--- src/rtl/dram_wb_pkg.sv ---
// Shared types and width helpers for the DRAM Wishbone width adapter.
// The optional line buffer is enabled by defining DRAM_WB_LINE_BUFFER_EN.
package dram_wb_pkg;

  localparam int HDW = 32;
  localparam int DDW = 256;
  localparam int DAW = 25;
  localparam int HAW = 32;

  function automatic int ofs_w(input int ddw);
    return $clog2(ddw / 8);
  endfunction

  function automatic int lsb_w(input int hdw);
    return $clog2(hdw / 8);
  endfunction

  function automatic int lane_w(input int hdw, input int ddw);
    return (ddw > hdw) ? $clog2(ddw / hdw) : 1;
  endfunction

  localparam int LNW = lane_w(HDW, DDW);

  typedef enum logic [1:0] {
    ST_IDLE,
    ST_DRAM_REQ,
    ST_RESP
  } state_e;

  typedef struct packed {
    logic             we;
    logic [DAW-1:0]   line;
    logic [LNW-1:0]   lane;
    logic [HDW-1:0]   data;
    logic [HDW/8-1:0] sel;
  } req_t;

endpackage

--- src/rtl/dram_wb_line_buffer.sv ---
// Single-line read buffer: storage, tag compare and write-through byte merge.
// Instantiated by the adapter only when DRAM_WB_LINE_BUFFER_EN is defined.
module dram_wb_line_buffer
  import dram_wb_pkg::*;
#(
  parameter int DW = DDW,
  parameter int AW = DAW
) (
  input  logic          clk_i,
  input  logic          rst_i,
  input  logic          fill_i,
  input  logic          merge_i,
  input  logic          inval_i,
  input  logic [AW-1:0] wr_line_i,
  input  logic [DW-1:0] fill_data_i,
  input  logic [DW-1:0] merge_data_i,
  input  logic [DW/8-1:0] merge_sel_i,
  input  logic [AW-1:0] look_line_i,
  output logic          hit_o,
  output logic [DW-1:0] line_o
);

  logic          valid_q, valid_d;
  logic [AW-1:0] tag_q, tag_d;
  logic [DW-1:0] data_q, data_d;

  always_comb begin
    valid_d = valid_q;
    tag_d   = tag_q;
    data_d  = data_q;
    unique case (1'b1)
      inval_i: valid_d = 1'b0;
      fill_i: begin
        valid_d = 1'b1;
        tag_d   = wr_line_i;
        data_d  = fill_data_i;
      end
      merge_i: begin
        if (valid_q && (tag_q == wr_line_i)) begin
          for (int b = 0; b < DW / 8; b++) begin
            if (merge_sel_i[b]) data_d[b*8 +: 8] = merge_data_i[b*8 +: 8];
          end
        end
      end
      default: ;
    endcase
  end

  always_ff @(posedge clk_i or posedge rst_i) begin
    if (rst_i) begin
      valid_q <= 1'b0;
      tag_q   <= '0;
      data_q  <= '0;
    end else begin
      valid_q <= valid_d;
      tag_q   <= tag_d;
      data_q  <= data_d;
    end
  end

  assign hit_o  = valid_q && (tag_q == look_line_i);
  assign line_o = data_q;

endmodule

--- src/rtl/dram_wb_adapter.sv ---
// Narrow host Wishbone to 256-bit LiteDRAM user port, with err/timeout.
// Define DRAM_WB_LINE_BUFFER_EN to serve repeated line reads from a buffer.
module dram_wb_adapter
  import dram_wb_pkg::*;
#(
  parameter int HOST_DATA_WIDTH = HDW,
  parameter int DRAM_DATA_WIDTH = DDW,
  parameter int DRAM_ADDR_WIDTH = DAW,
  parameter int HOST_ADDR_WIDTH = HAW,
  parameter int TIMEOUT_CYCLES  = 1024
) (
  input  logic                         user_clk,
  input  logic                         user_rst,
  input  logic                         initialized,
  input  logic                         cyc_i,
  input  logic                         stb_i,
  input  logic                         we_i,
  input  logic [HOST_ADDR_WIDTH-1:0]   addr_i,
  input  logic [HOST_DATA_WIDTH-1:0]   data_i,
  input  logic [HOST_DATA_WIDTH/8-1:0] sel_i,
  output logic [HOST_DATA_WIDTH-1:0]   data_o,
  output logic                         ack_o,
  output logic                         err_o,
  output logic                         dram_cyc_o,
  output logic                         dram_stb_o,
  output logic                         dram_we_o,
  output logic [DRAM_ADDR_WIDTH-1:0]   dram_adr_o,
  output logic [DRAM_DATA_WIDTH-1:0]   dram_dat_w_o,
  output logic [DRAM_DATA_WIDTH/8-1:0] dram_sel_o,
  input  logic [DRAM_DATA_WIDTH-1:0]   dram_dat_r_i,
  input  logic                         dram_ack_i,
  input  logic                         dram_err_i,
  output logic                         busy_o,
  output logic                         timeout_o
);

  localparam int OFS   = ofs_w(DRAM_DATA_WIDTH);
  localparam int LSB   = lsb_w(HOST_DATA_WIDTH);
  localparam int LANES = DRAM_DATA_WIDTH / HOST_DATA_WIDTH;
  localparam int HSW   = HOST_DATA_WIDTH / 8;
  localparam int CW    = $clog2(TIMEOUT_CYCLES);
  localparam logic [CW-1:0] WAIT_LAST = CW'(TIMEOUT_CYCLES - 1);

  state_e                     st_q, st_d;
  req_t                       req_q, req_d;
  logic [CW-1:0]              wait_q, wait_d;
  logic [HOST_DATA_WIDTH-1:0] rdat_q, rdat_d;
  logic                       err_q, err_d;
  logic                       to_q, to_d;

  logic fill, merge, inval, hit;
  logic in_req, req_v;
  logic [DRAM_ADDR_WIDTH-1:0] line_in;
  logic [LNW-1:0]             lane_in;

  logic [LANES-1:0][HOST_DATA_WIDTH-1:0] rd_lanes, buf_lanes;
  logic [LANES-1:0][HSW-1:0]             wsel;

  logic unused_addr;

  assign req_v    = cyc_i & stb_i & initialized;
  assign line_in  = addr_i[OFS +: DRAM_ADDR_WIDTH];
  assign lane_in  = addr_i[OFS-1:LSB];
  assign rd_lanes = dram_dat_r_i;

  assign unused_addr = ^{addr_i[HOST_ADDR_WIDTH-1:OFS+DRAM_ADDR_WIDTH],
                         addr_i[LSB-1:0]};

`ifdef DRAM_WB_LINE_BUFFER_EN
  logic [DRAM_DATA_WIDTH-1:0] buf_line;

  dram_wb_line_buffer #(
    .DW(DRAM_DATA_WIDTH),
    .AW(DRAM_ADDR_WIDTH)
  ) u_buf (
    .clk_i       (user_clk),
    .rst_i       (user_rst),
    .fill_i      (fill),
    .merge_i     (merge),
    .inval_i     (inval),
    .wr_line_i   (req_q.line),
    .fill_data_i (dram_dat_r_i),
    .merge_data_i(dram_dat_w_o),
    .merge_sel_i (dram_sel_o),
    .look_line_i (line_in),
    .hit_o       (hit),
    .line_o      (buf_line)
  );

  assign buf_lanes = buf_line;
`else
  logic unused_buf;

  assign unused_buf = fill ^ merge ^ inval;
  assign hit        = 1'b0;
  assign buf_lanes  = '0;
`endif

  always_comb begin
    st_d   = st_q;
    req_d  = req_q;
    wait_d = '0;
    rdat_d = rdat_q;
    err_d  = err_q;
    to_d   = to_q;
    fill   = 1'b0;
    merge  = 1'b0;
    inval  = 1'b0;
    unique case (st_q)
      ST_IDLE: begin
        if (req_v) begin
          req_d.we   = we_i;
          req_d.line = line_in;
          req_d.lane = lane_in;
          req_d.data = data_i;
          req_d.sel  = sel_i;
          if (!we_i && hit) begin
            st_d   = ST_RESP;
            rdat_d = buf_lanes[lane_in];
            err_d  = 1'b0;
            to_d   = 1'b0;
          end else begin
            st_d = ST_DRAM_REQ;
          end
        end
      end
      ST_DRAM_REQ: begin
        wait_d = wait_q + 1'b1;
        // err outranks ack, ack outranks the timeout
        if (dram_err_i) begin
          st_d  = ST_RESP;
          err_d = 1'b1;
          to_d  = 1'b0;
          inval = 1'b1;
        end else if (dram_ack_i) begin
          st_d   = ST_RESP;
          err_d  = 1'b0;
          to_d   = 1'b0;
          rdat_d = rd_lanes[req_q.lane];
          fill   = ~req_q.we;
          merge  = req_q.we;
        end else if (wait_q == WAIT_LAST) begin
          st_d  = ST_RESP;
          err_d = 1'b1;
          to_d  = 1'b1;
          inval = 1'b1;
        end
      end
      ST_RESP: st_d = ST_IDLE;
      default: st_d = ST_IDLE;
    endcase
  end

  always_ff @(posedge user_clk or posedge user_rst) begin
    if (user_rst) begin
      st_q   <= ST_IDLE;
      req_q  <= '0;
      wait_q <= '0;
      rdat_q <= '0;
      err_q  <= 1'b0;
      to_q   <= 1'b0;
    end else begin
      st_q   <= st_d;
      req_q  <= req_d;
      wait_q <= wait_d;
      rdat_q <= rdat_d;
      err_q  <= err_d;
      to_q   <= to_d;
    end
  end

  always_comb begin
    wsel             = '0;
    wsel[req_q.lane] = req_q.sel;
  end

  assign in_req       = (st_q == ST_DRAM_REQ);
  assign dram_cyc_o   = in_req;
  assign dram_stb_o   = in_req;
  assign dram_we_o    = in_req & req_q.we;
  assign dram_adr_o   = in_req ? req_q.line : '0;
  assign dram_dat_w_o = in_req ? {LANES{req_q.data}} : '0;
  assign dram_sel_o   = !in_req  ? '0 :
                        req_q.we ? wsel : '1;

  assign data_o    = rdat_q;
  assign ack_o     = (st_q == ST_RESP) & ~err_q;
  assign err_o     = (st_q == ST_RESP) & err_q;
  assign timeout_o = (st_q == ST_RESP) & to_q;
  assign busy_o    = (st_q != ST_IDLE);

endmodule

--- config.mk ---
export PLATFORM = ihp-sg13g2
export DESIGN_NAME = dram_wb_adapter
export DESIGN_NICKNAME = d
export VERILOG_FILES = /design/src/rtl/dram_wb_pkg.sv /design/src/rtl/dram_wb_line_buffer.sv /design/src/rtl/dram_wb_adapter.sv
export SDC_FILE = /design/constraint.sdc
export NUM_CORES = 1
export LEC_CHECK = 0
export ABC_AREA = 0
export ABC_CLOCK_PERIOD_IN_PS = 3090
export BUFFER_PORTS_ARGS = -buffer_cell sg13g2_buf_2
export CAP_MARGIN = 20
export CORE_AREA = 18 18 214 217
export DETAILED_ROUTE_END_ITERATION = 6
export DIE_AREA = 0 0 232 235
export PLACE_DENSITY = 0.75
export SETUP_SLACK_MARGIN = 0.05
export SLEW_MARGIN = 10
export SYNTH_ARGS = -nofsm -noshare
export SYNTH_HDL_FRONTEND = slang
export SYNTH_SLANG_ARGS = --single-unit
--- constraint.sdc ---
create_clock -name user_clk -period 3.09 [get_ports user_clk]
set_clock_uncertainty 0.2 [all_clocks]
set_input_delay 0.1545 -clock user_clk [delete_from_list [all_inputs] [get_ports user_clk]]
set_output_delay 0.1545 -clock user_clk [all_outputs]
set_load 0.02 [all_outputs]
; After elaboration in Yosys (flattened, before gate mapping)
; Cells that the tools add are included.
[word_totals]
ff_bits = 111
latchBits = 0
ramBits = 0
mem_bits_ro = 0
in_bits = 332
output_inout_bits = 352
wordCells = 53
n_memories = 0
[classes]
addsub = 1
mul = 0
div_mod_pow = 0
n_lt_le_gt_ge = 2
n_eq_ne = 5
shifts = 0
mux = 18
bitwise = 9
reduce_logical = 8
[op_table]
columns = operator, count
row1 = 256-bit 2-to-1 mux, 1
row2 = 32-bit binary-select mux with 3-bit select, 1
row3 = 32-bit 2-to-1 mux, 3
row4 = 32-bit AND, 1
row5 = 25-bit 2-to-1 mux, 1
row6 = 4-bit demux with 3-bit select, 1
row7 = 10-bit by 1-bit adder with 10-bit output (second input constant), 1
row8 = 10-bit == test (second input constant), 1
row9 = 10-bit 2-to-1 mux, 1
row10 = 2-bit 2-to-1 mux, 4
row11 = 1-bit AND, 6
row12 = 2-bit AND reduction, 3
row13 = 3-bit by 4-bit less-than comparator with 1-bit output (second input constant), 1
row14 = 1-bit 2-to-1 mux, 4
row15 = 4-bit 2-to-1 mux, 1
row16 = 4-bit by 3-bit != test with 1-bit output (second input constant), 1
row17 = 2-bit one-hot mux with 2 select lines, 1
row18 = 3-bit by 1-bit >= comparator with 1-bit output (second input constant), 1
row19 = 3-bit AND reduction, 1
row20 = 3-bit nonzero test, 1
row21 = 2-bit by 1-bit == test with 1-bit output (second input constant), 1
row22 = 2-bit == test (second input constant), 1
row23 = 2-bit zero test, 1
row24 = 2-bit != test (second input constant), 1
row25 = other kinds (3), 4

; Logic depth before layout (Yosys ltp)
; Gate-level depths: netlist of run 1.
[logic_depth]
word_depth = 7
depth_mapped = 8
depth_no_buf = 5

; Worst setup path after synthesis of run 1
; Ideal clock, no wire load.
[synth_path]
path_type = register to output
start = reg st_q[1]
end = out dram_dat_w_o[119]
arrival_ps = 941
required_time_ps = 2735
setup_slack_ps = 1794
path_stages_with_launch = 7
n_path_buf = 3
cell_sequence = dfrbpq_1 nand2b_1 buf_4 inv_8 buf_1 and2_1 buf_1
[synth_between]
elab_chain_cells = 2
[synth_rtl]
columns = item, line_no
row1 = "start, declared", dram_wb_adapter.sv:44  ; state_e st_q, st_d;
row2 = "start signal, assigned", dram_wb_adapter.sv:163  ; st_q <= st_d;
row3 = 2-bit by 1-bit == test with 1-bit output, dram_wb_adapter.sv:177  ; assign in_req = (st_q == ST_DRAM_REQ);
row4 = named net dram_cyc_o, dram_wb_adapter.sv:24  ; output logic dram_cyc_o,
row5 = 256-bit 2-to-1 mux, dram_wb_adapter.sv:182  ; assign dram_dat_w_o = in_req ? {LANES{req_q.data}} : '0;
row6 = "end, declared", dram_wb_adapter.sv:28  ; output logic [DRAM_DATA_WIDTH-1:0] dram_dat_w_o,
; The timed path passes the listed nets, and every way through them passes these cells.

; Worst setup path after layout of run 1
[layout_path]
start = reg req_q[36] (netlist name)
end = reg rdat_q[27] (netlist: data_o[27])
[layout_between]
elab_chain_cells = 2
[layout_rtl]
columns = item, line_no
row1 = "start, declared", dram_wb_adapter.sv:45  ; req_t req_q, req_d;
row2 = "start signal, assigned", dram_wb_adapter.sv:164  ; req_q <= req_d;
row3 = 32-bit binary-select mux with 3-bit select, dram_wb_adapter.sv:139  ; rdat_d = rd_lanes[req_q.lane];
row4 = 32-bit 2-to-1 mux (implied by the code), dram_wb_adapter.sv:139
row5 = "end signal, assigned", dram_wb_adapter.sv:166  ; rdat_q <= rdat_d;
row6 = "end, declared", dram_wb_adapter.sv:47  ; logic [HOST_DATA_WIDTH-1:0] rdat_q, rdat_d;
; No other way between the ends. The select of a mux whose other input is x is not followed.
; A chain may end at the register's enable or synchronous reset.

==> results of run 1 <==
-- cell families after synthesis --
logic type | after synthesis | share of synthesized area, %
and+or+nand+nor | 257 | 15.31
AOI/OAI and AO/OA | 165 | 12.09
muxes | 126 | 16.54
DFF | 111 | 36.77
buffers and inverters | 340 | 18.40
xor gates and xnor gates | 9 | 0.8834
-- final timing paths --
kind,start,end,slack (ns),cells past startpoint
max reg2reg,req_q[36]$_DFFE_PP0P_,data_o[27]$_DFFE_PP0P_,0.43,10
max in group asynchronous,user_rst,data_o[16]$_DFFE_PP0P_,1.54,6
max,req_q[36]$_DFFE_PP0P_,data_o[27]$_DFFE_PP0P_,0.43,10
min in group asynchronous,user_rst,req_q[56]$_DFFE_PP0P_,0.35,3
min reg2reg,to_q$_DFFE_PP0P_,to_q$_DFFE_PP0P_,0.10,2
min,dram_dat_r_i[132],data_o[4]$_DFFE_PP0P_,0.01,4
-- layout by cell type (no fill, tap or decap), types with 8 or more instances in the layout --
master,count
or3_1,8
buf_16,16
nor2b_1,16
mux2_1,118
a21o_1,11
buf_2,680
nand2_1,57
a22oi_1,43
o21ai_1,9
nand3_1,14
nand2b_1,20
a21oi_1,70
dlygate4sd3_1,128
dfrbpq_1,111
nor2_1,37
mux4_1,8
a221oi_1,32
and2_1,75
buf_1,110
inv_1,40
-- worst max-delay path: stages, from the launching register on --
cell           delay [ns]
dfrbpq_1             0.28
buf_1                0.19
buf_1                0.19
buf_1                0.21
buf_1                0.23
nand2b_1             0.12
nand3_1              0.08
a221oi_1             0.16
dlygate4sd3_1        0.42
a22oi_1              0.06
dlygate4sd3_1        0.39
-- final cells by class --
cell class,count,area [um2],share of cell area (%)
repair buffers,918,9057,40.95
multi-input cells,557,6630,29.98
flip-flops and latches,111,5438,24.59
clock buffers,17,749.3,3.388
inverters,41,237.7,1.075
clock inverters,1,5.443,0.02461
-- registers in the layout (all words and copies together), names as in the netlist --
| name | count |
|---|---|
| st_q | 2 |
| data_o | 32 |
| err_q | 1 |
| req_q | 65 |
| to_q | 1 |
| wait_q | 10 |
-- where the power goes --
group	internal (W)	switching, W
Clock	0.000776	0.000429
Combinational	0.00100	0.00107
Sequential	0.00241	0.000144
-- metal layers --
metal   part of all wire, %  vias to the layer above
Metal5                0.084                        -
Metal4                  3.8                        6
Metal3                   50                      330
Metal2                   46                     4598
Metal1                    -                     4569
-- timing repair --
item,CTS,global route
resized for setup,0,0
endpoints found under the hold margin,101,0
hold buffers,128,0
-- through the flow --
stage	setup slack, ns	instances	utilization [%]	cell area (um2)
global route	0.3055	1645	57.60	22120
global placement	1.184	1499	50.19	19270
floorplan	0.6224	1008	-	14790
detailed placement	1.163	1499	50.19	19270
finish	0.4274	1645	57.60	22120
CTS	0.5003	1645	57.60	22120
==> results.json, run 1 <==
{
  "drive_gt1_share_pct": 42.86,
  "grt_util_metal2_pct": 31.26,
  "num_vias": 9503,
  "ys_seq_area_share_pct": 36.77,
  "wire_per_inst_um": 35.60,
  "synth.avg_cell_area_um2": 14.67,
  "violations": "max-fanout violations",
  "antenna_found_initial": 0,
  "worstPathArrival_ns": 2.64,
  "hold-worst-slack_ns": 0.01034,
  "syn_inst": 1008,
  "fin_crit_ns": 2.663,
  "leakagePower_nw": 1227,
  "cts_buffer_depth": 2,
  "hold_viol_final": 0,
  "powerDensity_mw_per_mm2": 263.8,
  "yosys-top-cells-area": "dfrbpq_1 (37%), mux2_1 (14%), buf_1 (12%)",
  "drv_fanout": 1,
  "clkLatencyLatePin_ns": 0.29,
  "synthToLayoutAreaGrowth_pct": 49.55,
  "die_h_um": 235,
  "drtPass1Iterations": 5,
  "use_metal3_pct": 23.21,
  "diodes": 0,
  "syn_area_mm2": 0.01479,
  "max_slew_margin_pct": 74.85,
  "cap_viol_max_count": 0,
  "grt_usage_pct": 13.53,
  "total_power_w": 0.005835,
  "tightest_slew_ns": 0.6305,
  "fmax_mhz": 375.6,
  "globalRouteOverflowTotal": 0,
  "synth_flop_cell": "dfrbpq_1",
  "postRouteWirelength_um": 58570,
  "dieArea_mm2": 0.05452,
  "viasPerCell": 5.777,
  "outcome": "complete, but fails checks",
  "syn_nets": 1340,
  "start_util_pct": 38.51,
  "grt_pass1_wl_um": 81520,
  "synthTopCellsByCount": "buf_1 (248), mux2_1 (118), dfrbpq_1 (111)",
  "cts_buffers": 17,
  "ant_nets": 0,
  "crit_type": "reg -> reg",
  "synth_seq_cells": 111,
  "port_buffers": 679,
  "fill_cells": 2013,
  "routabilityCongestion": 0.7006,
  "worstPathMaxFanout": 8,
  "max-vdd-ir-drop_mv": 6.350,
  "tap_cells": 0,
  "postCtsSetupBuffers": 0,
  "core.rowCount": 52,
  "grtUsagemetal4_pct": 0.5663,
  "metal2_length_um": 27020,
  "yosysMostFrequentCell": "buf_1",
  "cts_tree": "built",
  "clkTransAtPathRegs_ns": 0.03,
  "wl_metal4_um": 2205,
  "drt_iter0_drc": 654,
  "top_usage_layer": "Metal2",
  "end_kind": "register",
  "setup_viol": 0,
  "synth_top_area_share_pct": 36.77,
  "dp.final_hpwl_um": 47450,
  "routed-wl-metal3_um": 29290,
  "fp.dieW_um": 232,
  "layout.nets": 1978,
  "setup_tns_ns": 0,
  "first_global_vias": 9585,
  "rsz0062_at_grt": "no",
  "core-area_mm2": 0.03840,
  "h-tree-depth": 4,
  "synth_cell_types": 34,
  "post-route-period-util_pct": 86.17,
  "yosysWarnings": 1,
  "report.final.slew_viol_count": 0,
  "critPathLaunchType": "register",
  "io_pins": 684,
  "cp.required_ns": 3.06,
  "synth_area_leader_cell": "dfrbpq_1",
  "cts-root-buf": "buf_8",
  "hold_class": "in -> reg",
  "drc": 0,
  "grt_max_degree": 17,
  "cts_sinks": 111
}
(Power assumes the default switching activity.)
==> inputs of run 2 (changes only) <==
--- a/config.mk
+++ b/config.mk
@@ -13,8 +13,10 @@
 export DETAILED_ROUTE_END_ITERATION = 6
 export DIE_AREA = 0 0 232 235
 export PLACE_DENSITY = 0.75
+export RECOVER_POWER = 25
 export SETUP_SLACK_MARGIN = 0.05
 export SLEW_MARGIN = 10
 export SYNTH_ARGS = -nofsm -noshare
 export SYNTH_HDL_FRONTEND = slang
+export SYNTH_HIERARCHICAL = 1
 export SYNTH_SLANG_ARGS = --single-unit
==> run 2 against run 1 <==
Worst hold slack got worse by 0.0013 ns. Utilization is 0.18 points lower. Worst setup slack improved by 0.022 ns. The run still ends with max-fanout violations unresolved. Wire length about the same. Critical path depth unchanged. First-iteration DRC count grew 7.5%. Flip-flop and latch count did not move. Register-to-register slack gained 0.02 ns. Largest cell class unchanged. Sequential power barely moved.
==> results.json, run 2 <==
{
  "port_buffers": 679,
  "fin_area_mm2": 0.02205,
  "cts_buffer_depth": 2,
  "synth.avg_cell_area_um2": 14.67,
  "fp.dieW_um": 232,
  "globalRouteOverflowTotal": 0,
  "fin_ws_ns": 0.4492,
  "final_common_cell": "buf_2",
  "dp.final_hpwl_um": 47450,
  "largest_reg_flops": 65,
  "max_slew_margin_pct": 75.01,
  "outcome": "complete, but fails checks",
  "syn_nets": 1340,
  "cts_buffers": 17,
  "cap_viol_max_count": 0,
  "synthToLayoutAreaGrowth_pct": 49.07,
  "clockPowerShare_pct": 20.8,
  "h-tree-depth": 4,
  "crit_start": "req_q[36]$_DFFE_PP0P_",
  "grt_usage_pct": 13.53,
  "diodes": 0,
  "worstPathMaxFanout": 8,
  "first_global_vias": 9585,
  "p_int_w": 0.004156,
  "setup_tns_ns": 0,
  "syn_inst": 1008,
  "core.rowCount": 52,
  "clkLatencyLatePin_ns": 0.29,
  "dieArea_mm2": 0.05452,
  "seqPwrFrac_pct": 44.1,
  "yosysWarnings": 3,
  "r2r_setup_slack_ns": 0.45,
  "place_area_mm2": 0.01927,
  "viasPerCell": 5.726,
  "layout_common_cells": "buf_2 (641), buf_1 (149), dlygate4sd3_1 (128)",
  "powerDensity_mw_per_mm2": 262.7,
  "syn_area_mm2": 0.01479,
  "hold_class": "in -> reg",
  "cts-root-buf": "buf_8",
  "rsz0062_at_grt": "no",
  "drc": 0,
  "grt_pass1_wl_um": 81520,
  "drtPass1Iterations": 4,
  "fmax_mhz": 378.7,
  "antenna_found_initial": 0,
  "synth_top_area_share_pct": 36.77,
  "end_kind": "register",
  "die_h_um": 235,
  "synth_seq_cells": 111,
  "num_vias": 9420,
  "critPathLaunchType": "register",
  "synth_flop_cell": "dfrbpq_1",
  "crit_type": "reg -> reg",
  "drt_iter0_drc": 703,
  "worstReg2RegEnd": "data_o[27]$_DFFE_PP0P_",
  "grt_max_degree": 17,
  "yosys-top-cells-area": "dfrbpq_1 (37%), mux2_1 (14%), buf_1 (12%)",
  "ys_seq_area_share_pct": 36.77,
  "postRouteWirelength_um": 58540,
  "r2r_cells": 10,
  "cts_tree": "built",
  "tap_cells": 0,
  "violations": "max-fanout violations",
  "post-route-period-util_pct": 85.46,
  "postCtsSetupBuffers": 0,
  "drv_fanout": 1,
  "place_inst": 1499,
  "report.final.slew_viol_count": 0,
  "worstPathArrival_ns": 2.62,
  "cp-endpoint": "data_o[27]$_DFFE_PP0P_",
  "clkTransAtPathRegs_ns": 0.03,
  "start_util_pct": 38.51,
  "final_cells": 1645,
  "setup_viol": 0,
  "synth_cell_types": 34,
  "p_sw_w": 0.001634,
  "max-vdd-ir-drop_mv": 6.327,
  "ant_nets": 0,
  "layout.nets": 1978,
  "drive_gt1_share_pct": 40.49,
  "cts_sinks": 111,
  "pre_cts_slack_ns": 1.163,
  "synth_area_leader_cell": "dfrbpq_1",
  "hold_viol_final": 0,
  "fin_crit_ns": 2.641,
  "routabilityCongestion": 0.7006,
  "switching_share_pct": 28.21,
  "wire_per_inst_um": 35.58,
  "synthTopCellsByCount": "buf_1 (248), mux2_1 (118), dfrbpq_1 (111)",
  "regMostFlops": "req_q",
  "tightest_slew_ns": 0.6265,
  "io_pins": 684,
  "leakagePower_nw": 1226,
  "core-area_mm2": 0.03840,
  "r2r-start": "req_q[36]$_DFFE_PP0P_",
  "fill_cells": 2032,
  "power.share.combinational_pct": 35.1,
  "cp.required_ns": 3.06,
  "yosysMostFrequentCell": "buf_1"
}
[run 2: cell types whose count changed in the layout (fill, tap and decap cells not counted)]
| cell | change |
|---|---|
| buf_2 | -39 |
| buf_1 | +39 |
[run 2: power by group through the flow]
stage	logic, W	registers [W]	clock network, W
floorplan	0.00113	0.00262	0
global placement	0.00182	0.00255	0
detailed placement	0.00184	0.00257	0
CTS	0.00204	0.00255	0.00123
global route	0.00217	0.00258	0.00128
finish	0.00204	0.00255	0.00120
[run 2: worst min-delay path by stage]
| stage | from | to | slack, ns | depth (start not counted) |
|---|---|---|---|---|
| 2_1_floorplan | addr_i[3] | req_q[37]$_DFFE_PP0P_ | 0.05 | 2 |
| 3_3_place_gp | to_q$_DFFE_PP0P_ | to_q$_DFFE_PP0P_ | 0.07 | 2 |
| 3_5_place_dp | data_o[18]$_DFFE_PP0P_ | data_o[18]$_DFFE_PP0P_ | 0.09 | 2 |
| 4_1_cts | dram_dat_r_i[114] | data_o[18]$_DFFE_PP0P_ | 0.002 | 4 |
| 5_1_grt | dram_dat_r_i[79] | data_o[15]$_DFFE_PP0P_ | 0.02 | 5 |
| 6_report | dram_dat_r_i[132] | data_o[4]$_DFFE_PP0P_ | 0.009 | 4 |
[run 2: critical path, cell delays in order (launching register included)]
cell	delay [ns]
dfrbpq_1	0.28
buf_1	0.19
buf_1	0.19
buf_1	0.20
buf_1	0.23
nand2b_1	0.12
nand3_1	0.08
a221oi_1	0.16
dlygate4sd3_1	0.42
a22oi_1	0.06
dlygate4sd3_1	0.39
[run 2: final cells by class]
cell class                 instances  area [um2]  area share (%)
multi-input combinational        557        6630           30.07
clock inverter                     1       5.443         0.02469
clock buffer                      17       749.3           3.399
timing repair buffer             918        8987           40.76
sequential                       111        5438           24.66
inverter                          41       237.7           1.078
[run 2: cells by family after synthesis]
group | synth area share [%]
AOI/OAI and AO/OA | 12.09
xor gates and xnor gates | 0.8834
buffers and inverters | 18.40
DFF | 36.77
muxes | 16.54
and+or+nand+nor | 15.31
[run 2: per-layer routing]
| metal | vias to the layer above | wire length [um] | part of all wire, % | global-route usage, % |
|---|---|---|---|---|
| Metal5 | - | 19 | 0.032 | 0 |
| Metal3 | 306 | 29370 | 50 | 23.21 |
| Metal1 | 4567 | - | - | - |
| Metal2 | 4545 | 26750 | 46 | 31.26 |
| Metal4 | 2 | 2392 | 4.1 | 0.5663 |
[run 2: timing repair]
item                      in CTS  in global routing
hold buffers                 128                  0
gates resized for setup        0                  0
hold endpoints to repair     101                  0
[run 2: through the flow]
step | util (%) | total power (W) | hold WS, ns
6_report | 57.41 | 0.005791 | 0.009014
5_1_grt | 57.41 | 0.006038 | 0.01969
4_1_cts | 57.60 | 0.005828 | 0.002008
3_5_place_dp | 50.19 | 0.004402 | 0.08516
3_3_place_gp | 50.19 | 0.004371 | 0.07356
2_1_floorplan | - | 0.003751 | 0.05007
==> inputs of run 3 (changes only) <==
--- a/config.mk
+++ b/config.mk
@@ -9,9 +9,10 @@
 export ABC_CLOCK_PERIOD_IN_PS = 3090
 export BUFFER_PORTS_ARGS = -buffer_cell sg13g2_buf_2
 export CAP_MARGIN = 20
-export CORE_AREA = 18 18 214 217
+export CORE_AREA = 20 20 216 219
 export DETAILED_ROUTE_END_ITERATION = 6
-export DIE_AREA = 0 0 232 235
+export DIE_AREA = 0 0 236 239
+export MAX_ROUTING_LAYER = Metal4
 export PLACE_DENSITY = 0.75
 export RECOVER_POWER = 25
 export SETUP_SLACK_MARGIN = 0.05
==> run 3 against run 2 <==
The flow still finishes with violations (max-fanout violations). Sequential share of layout area about the same. Non-clock buffer count increased by 2. Sequential power about the same. Largest power group unchanged. Highest routed layer is now Metal4.
==> results.json, run 3 (synthesis gave the netlist of run 2 again) <==
{
  "hold_viol_final": 0,
  "min_to": "data_o[11]$_DFFE_PP0P_",
  "regArea_mm2": 0.005438,
  "setup_viol": 0,
  "cts-root-buf": "buf_8",
  "cts_buffer_depth": 2,
  "worstPathCellList": "buf_1, buf_1, buf_1, buf_1, buf_1, nand3b_1, o21ai_1, dlygate4sd3_1, a21oi_1, a22oi_1, dlygate4sd3_1",
  "die_h_um": 239,
  "layout_common_cells": "buf_2 (646), buf_1 (147), dlygate4sd3_1 (127)",
  "postLayoutCoreUtil_pct": 58.43,
  "start_util_pct": 39.17,
  "tap_cells": 0,
  "worstPathArrival_ns": 2.56,
  "layout.nets": 1980,
  "violations": "max-fanout violations",
  "critPathLaunchType": "register",
  "first_global_vias": 9653,
  "worstReg2RegEnd": "data_o[20]$_DFFE_PP0P_",
  "h-tree-depth": 4,
  "regMostFlops": "req_q",
  "drive_gt1_share_pct": 40.74,
  "dp.final_hpwl_um": 48860,
  "total_power_w": 0.005767,
  "path_common_cell": "buf_1",
  "final_common_cell": "buf_2",
  "crit_type": "reg -> reg",
  "fin_crit_ns": 2.585,
  "setup_tns_ns": 0,
  "synthToLayoutAreaGrowth_pct": 49.17,
  "core-area_mm2": 0.03775,
  "cts_tree": "built",
  "fmax_mhz": 386.9,
  "whs_path_depth": 4,
  "globalRouteOverflowTotal": 0,
  "drtPass1Iterations": 4,
  "tightest_slew_ns": 0.4978,
  "worstPathMaxFanout": 8,
  "drt_iter0_drc": 795,
  "drc": 0,
  "grt_pass1_wl_um": 82500,
  "cap_viol_max_count": 0,
  "viasPerCell": 5.760,
  "grt_usage_pct": 18.28,
  "drv_fanout": 1,
  "port_buffers": 679,
  "powerDensity_mw_per_mm2": 261.4,
  "critPathSlowestCell": "dlygate4sd3_1",
  "slowest_delay_ns": 0.40,
  "grt_max_degree": 17,
  "r2r_cells": 11,
  "clkTransAtPathRegs_ns": 0.03,
  "core.rowCount": 51,
  "dieArea_mm2": 0.05640,
  "outcome": "complete, but fails checks",
  "largest_reg_flops": 65,
  "hold_class": "in -> reg",
  "antenna_found_initial": 0,
  "max_slew_margin_pct": 80.15,
  "post-route-period-util_pct": 83.66,
  "report.final.slew_viol_count": 0,
  "cts_buffers": 17,
  "cts_sinks": 111,
  "num_vias": 9487,
  "clkLatencyLatePin_ns": 0.29,
  "io_pins": 684,
  "cp.required_ns": 3.07,
  "rsz0062_at_grt": "no",
  "end_kind": "register",
  "leakagePower_nw": 1202,
  "r2r_setup_slack_ns": 0.51,
  "routabilityCongestion": 0.8562,
  "min_from": "dram_dat_r_i[171]",
  "multi_input_area_mm2": 0.006630,
  "wire_per_inst_um": 36.56,
  "ant_nets": 0,
  "fill_cells": 1909,
  "postRouteWirelength_um": 60220,
  "fp.dieW_um": 236,
  "r2r-start": "req_q[37]$_DFFE_PP0P_",
  "max-vdd-ir-drop_mv": 4.219,
  "diodes": 0,
  "ctsResizeCount": 0
}
==> run 3: worst max-delay path, delay by kind of cell (launching register included) <==
kind                   cells  cell delay (ns)
AOI/OAI and AO/OA          3             0.19
DFF                        1             0.25
and+or+nand+nor            1             0.11
buffers and inverters      7             1.69
==> run 3: how the worst max path moves through the flow <==
stage                     cells after the start                      to             startpoint
after global placement                        8  data_o[26]$_DFFE_PP0P_  req_q[36]$_DFFE_PP0P_
after global routing                          9  data_o[13]$_DFFE_PP0P_    st_q[1]$_DFFE_PP0P_
after CTS                                     9  data_o[13]$_DFFE_PP0P_    st_q[1]$_DFFE_PP0P_
final                                        11  data_o[20]$_DFFE_PP0P_  req_q[37]$_DFFE_PP0P_
after detailed placement                      8  data_o[26]$_DFFE_PP0P_  req_q[36]$_DFFE_PP0P_
after floorplan                               1   data_o[0]$_DFFE_PP0P_               user_rst
==> run 3: metrics by stage <==
| step | cell area (um2) | hold slack (ns) | worst slack, ns | std cells |
|---|---|---|---|---|
| 2_1_floorplan | 14790 | 0.05007 | 0.6224 | 1008 |
| 3_3_place_gp | 19290 | 0.07235 | 1.193 | 1502 |
| 3_5_place_dp | 19290 | 0.08539 | 1.127 | 1502 |
| 4_1_cts | 22120 | 0.0008010 | 0.5088 | 1647 |
| 5_1_grt | 22060 | 0.02265 | 0.2856 | 1647 |
| 6_report | 22060 | 0.02351 | 0.5050 | 1647 |
==> run 3: metal layers <==
metal   track usage, %  part of all wire (%)  wire, um
Metal2           29.62                    44     26740
Metal3           22.64                    50     30130
Metal4           1.498                   5.6      3343
Metal5               -                     0         0
==> run 3: area by class of cell <==
class	count	area share (%)
timing repair buffer	920	40.80
inverter	41	1.077
multi-input combinational	557	30.05
clock buffer	17	3.397
sequential	111	24.65
clock inverter	1	0.02467
==> run 3: timing repair <==
action                    CTS  global route
hold buffers              127             0
hold endpoints to repair   99             0
setup buffers               0             0
==> run 3: report_power, final <==
part           switching, W  internal [W]  total (W)
clock network      0.000405      0.000776    0.00118
logic               0.00107      0.000971    0.00204
registers          0.000134       0.00241    0.00255
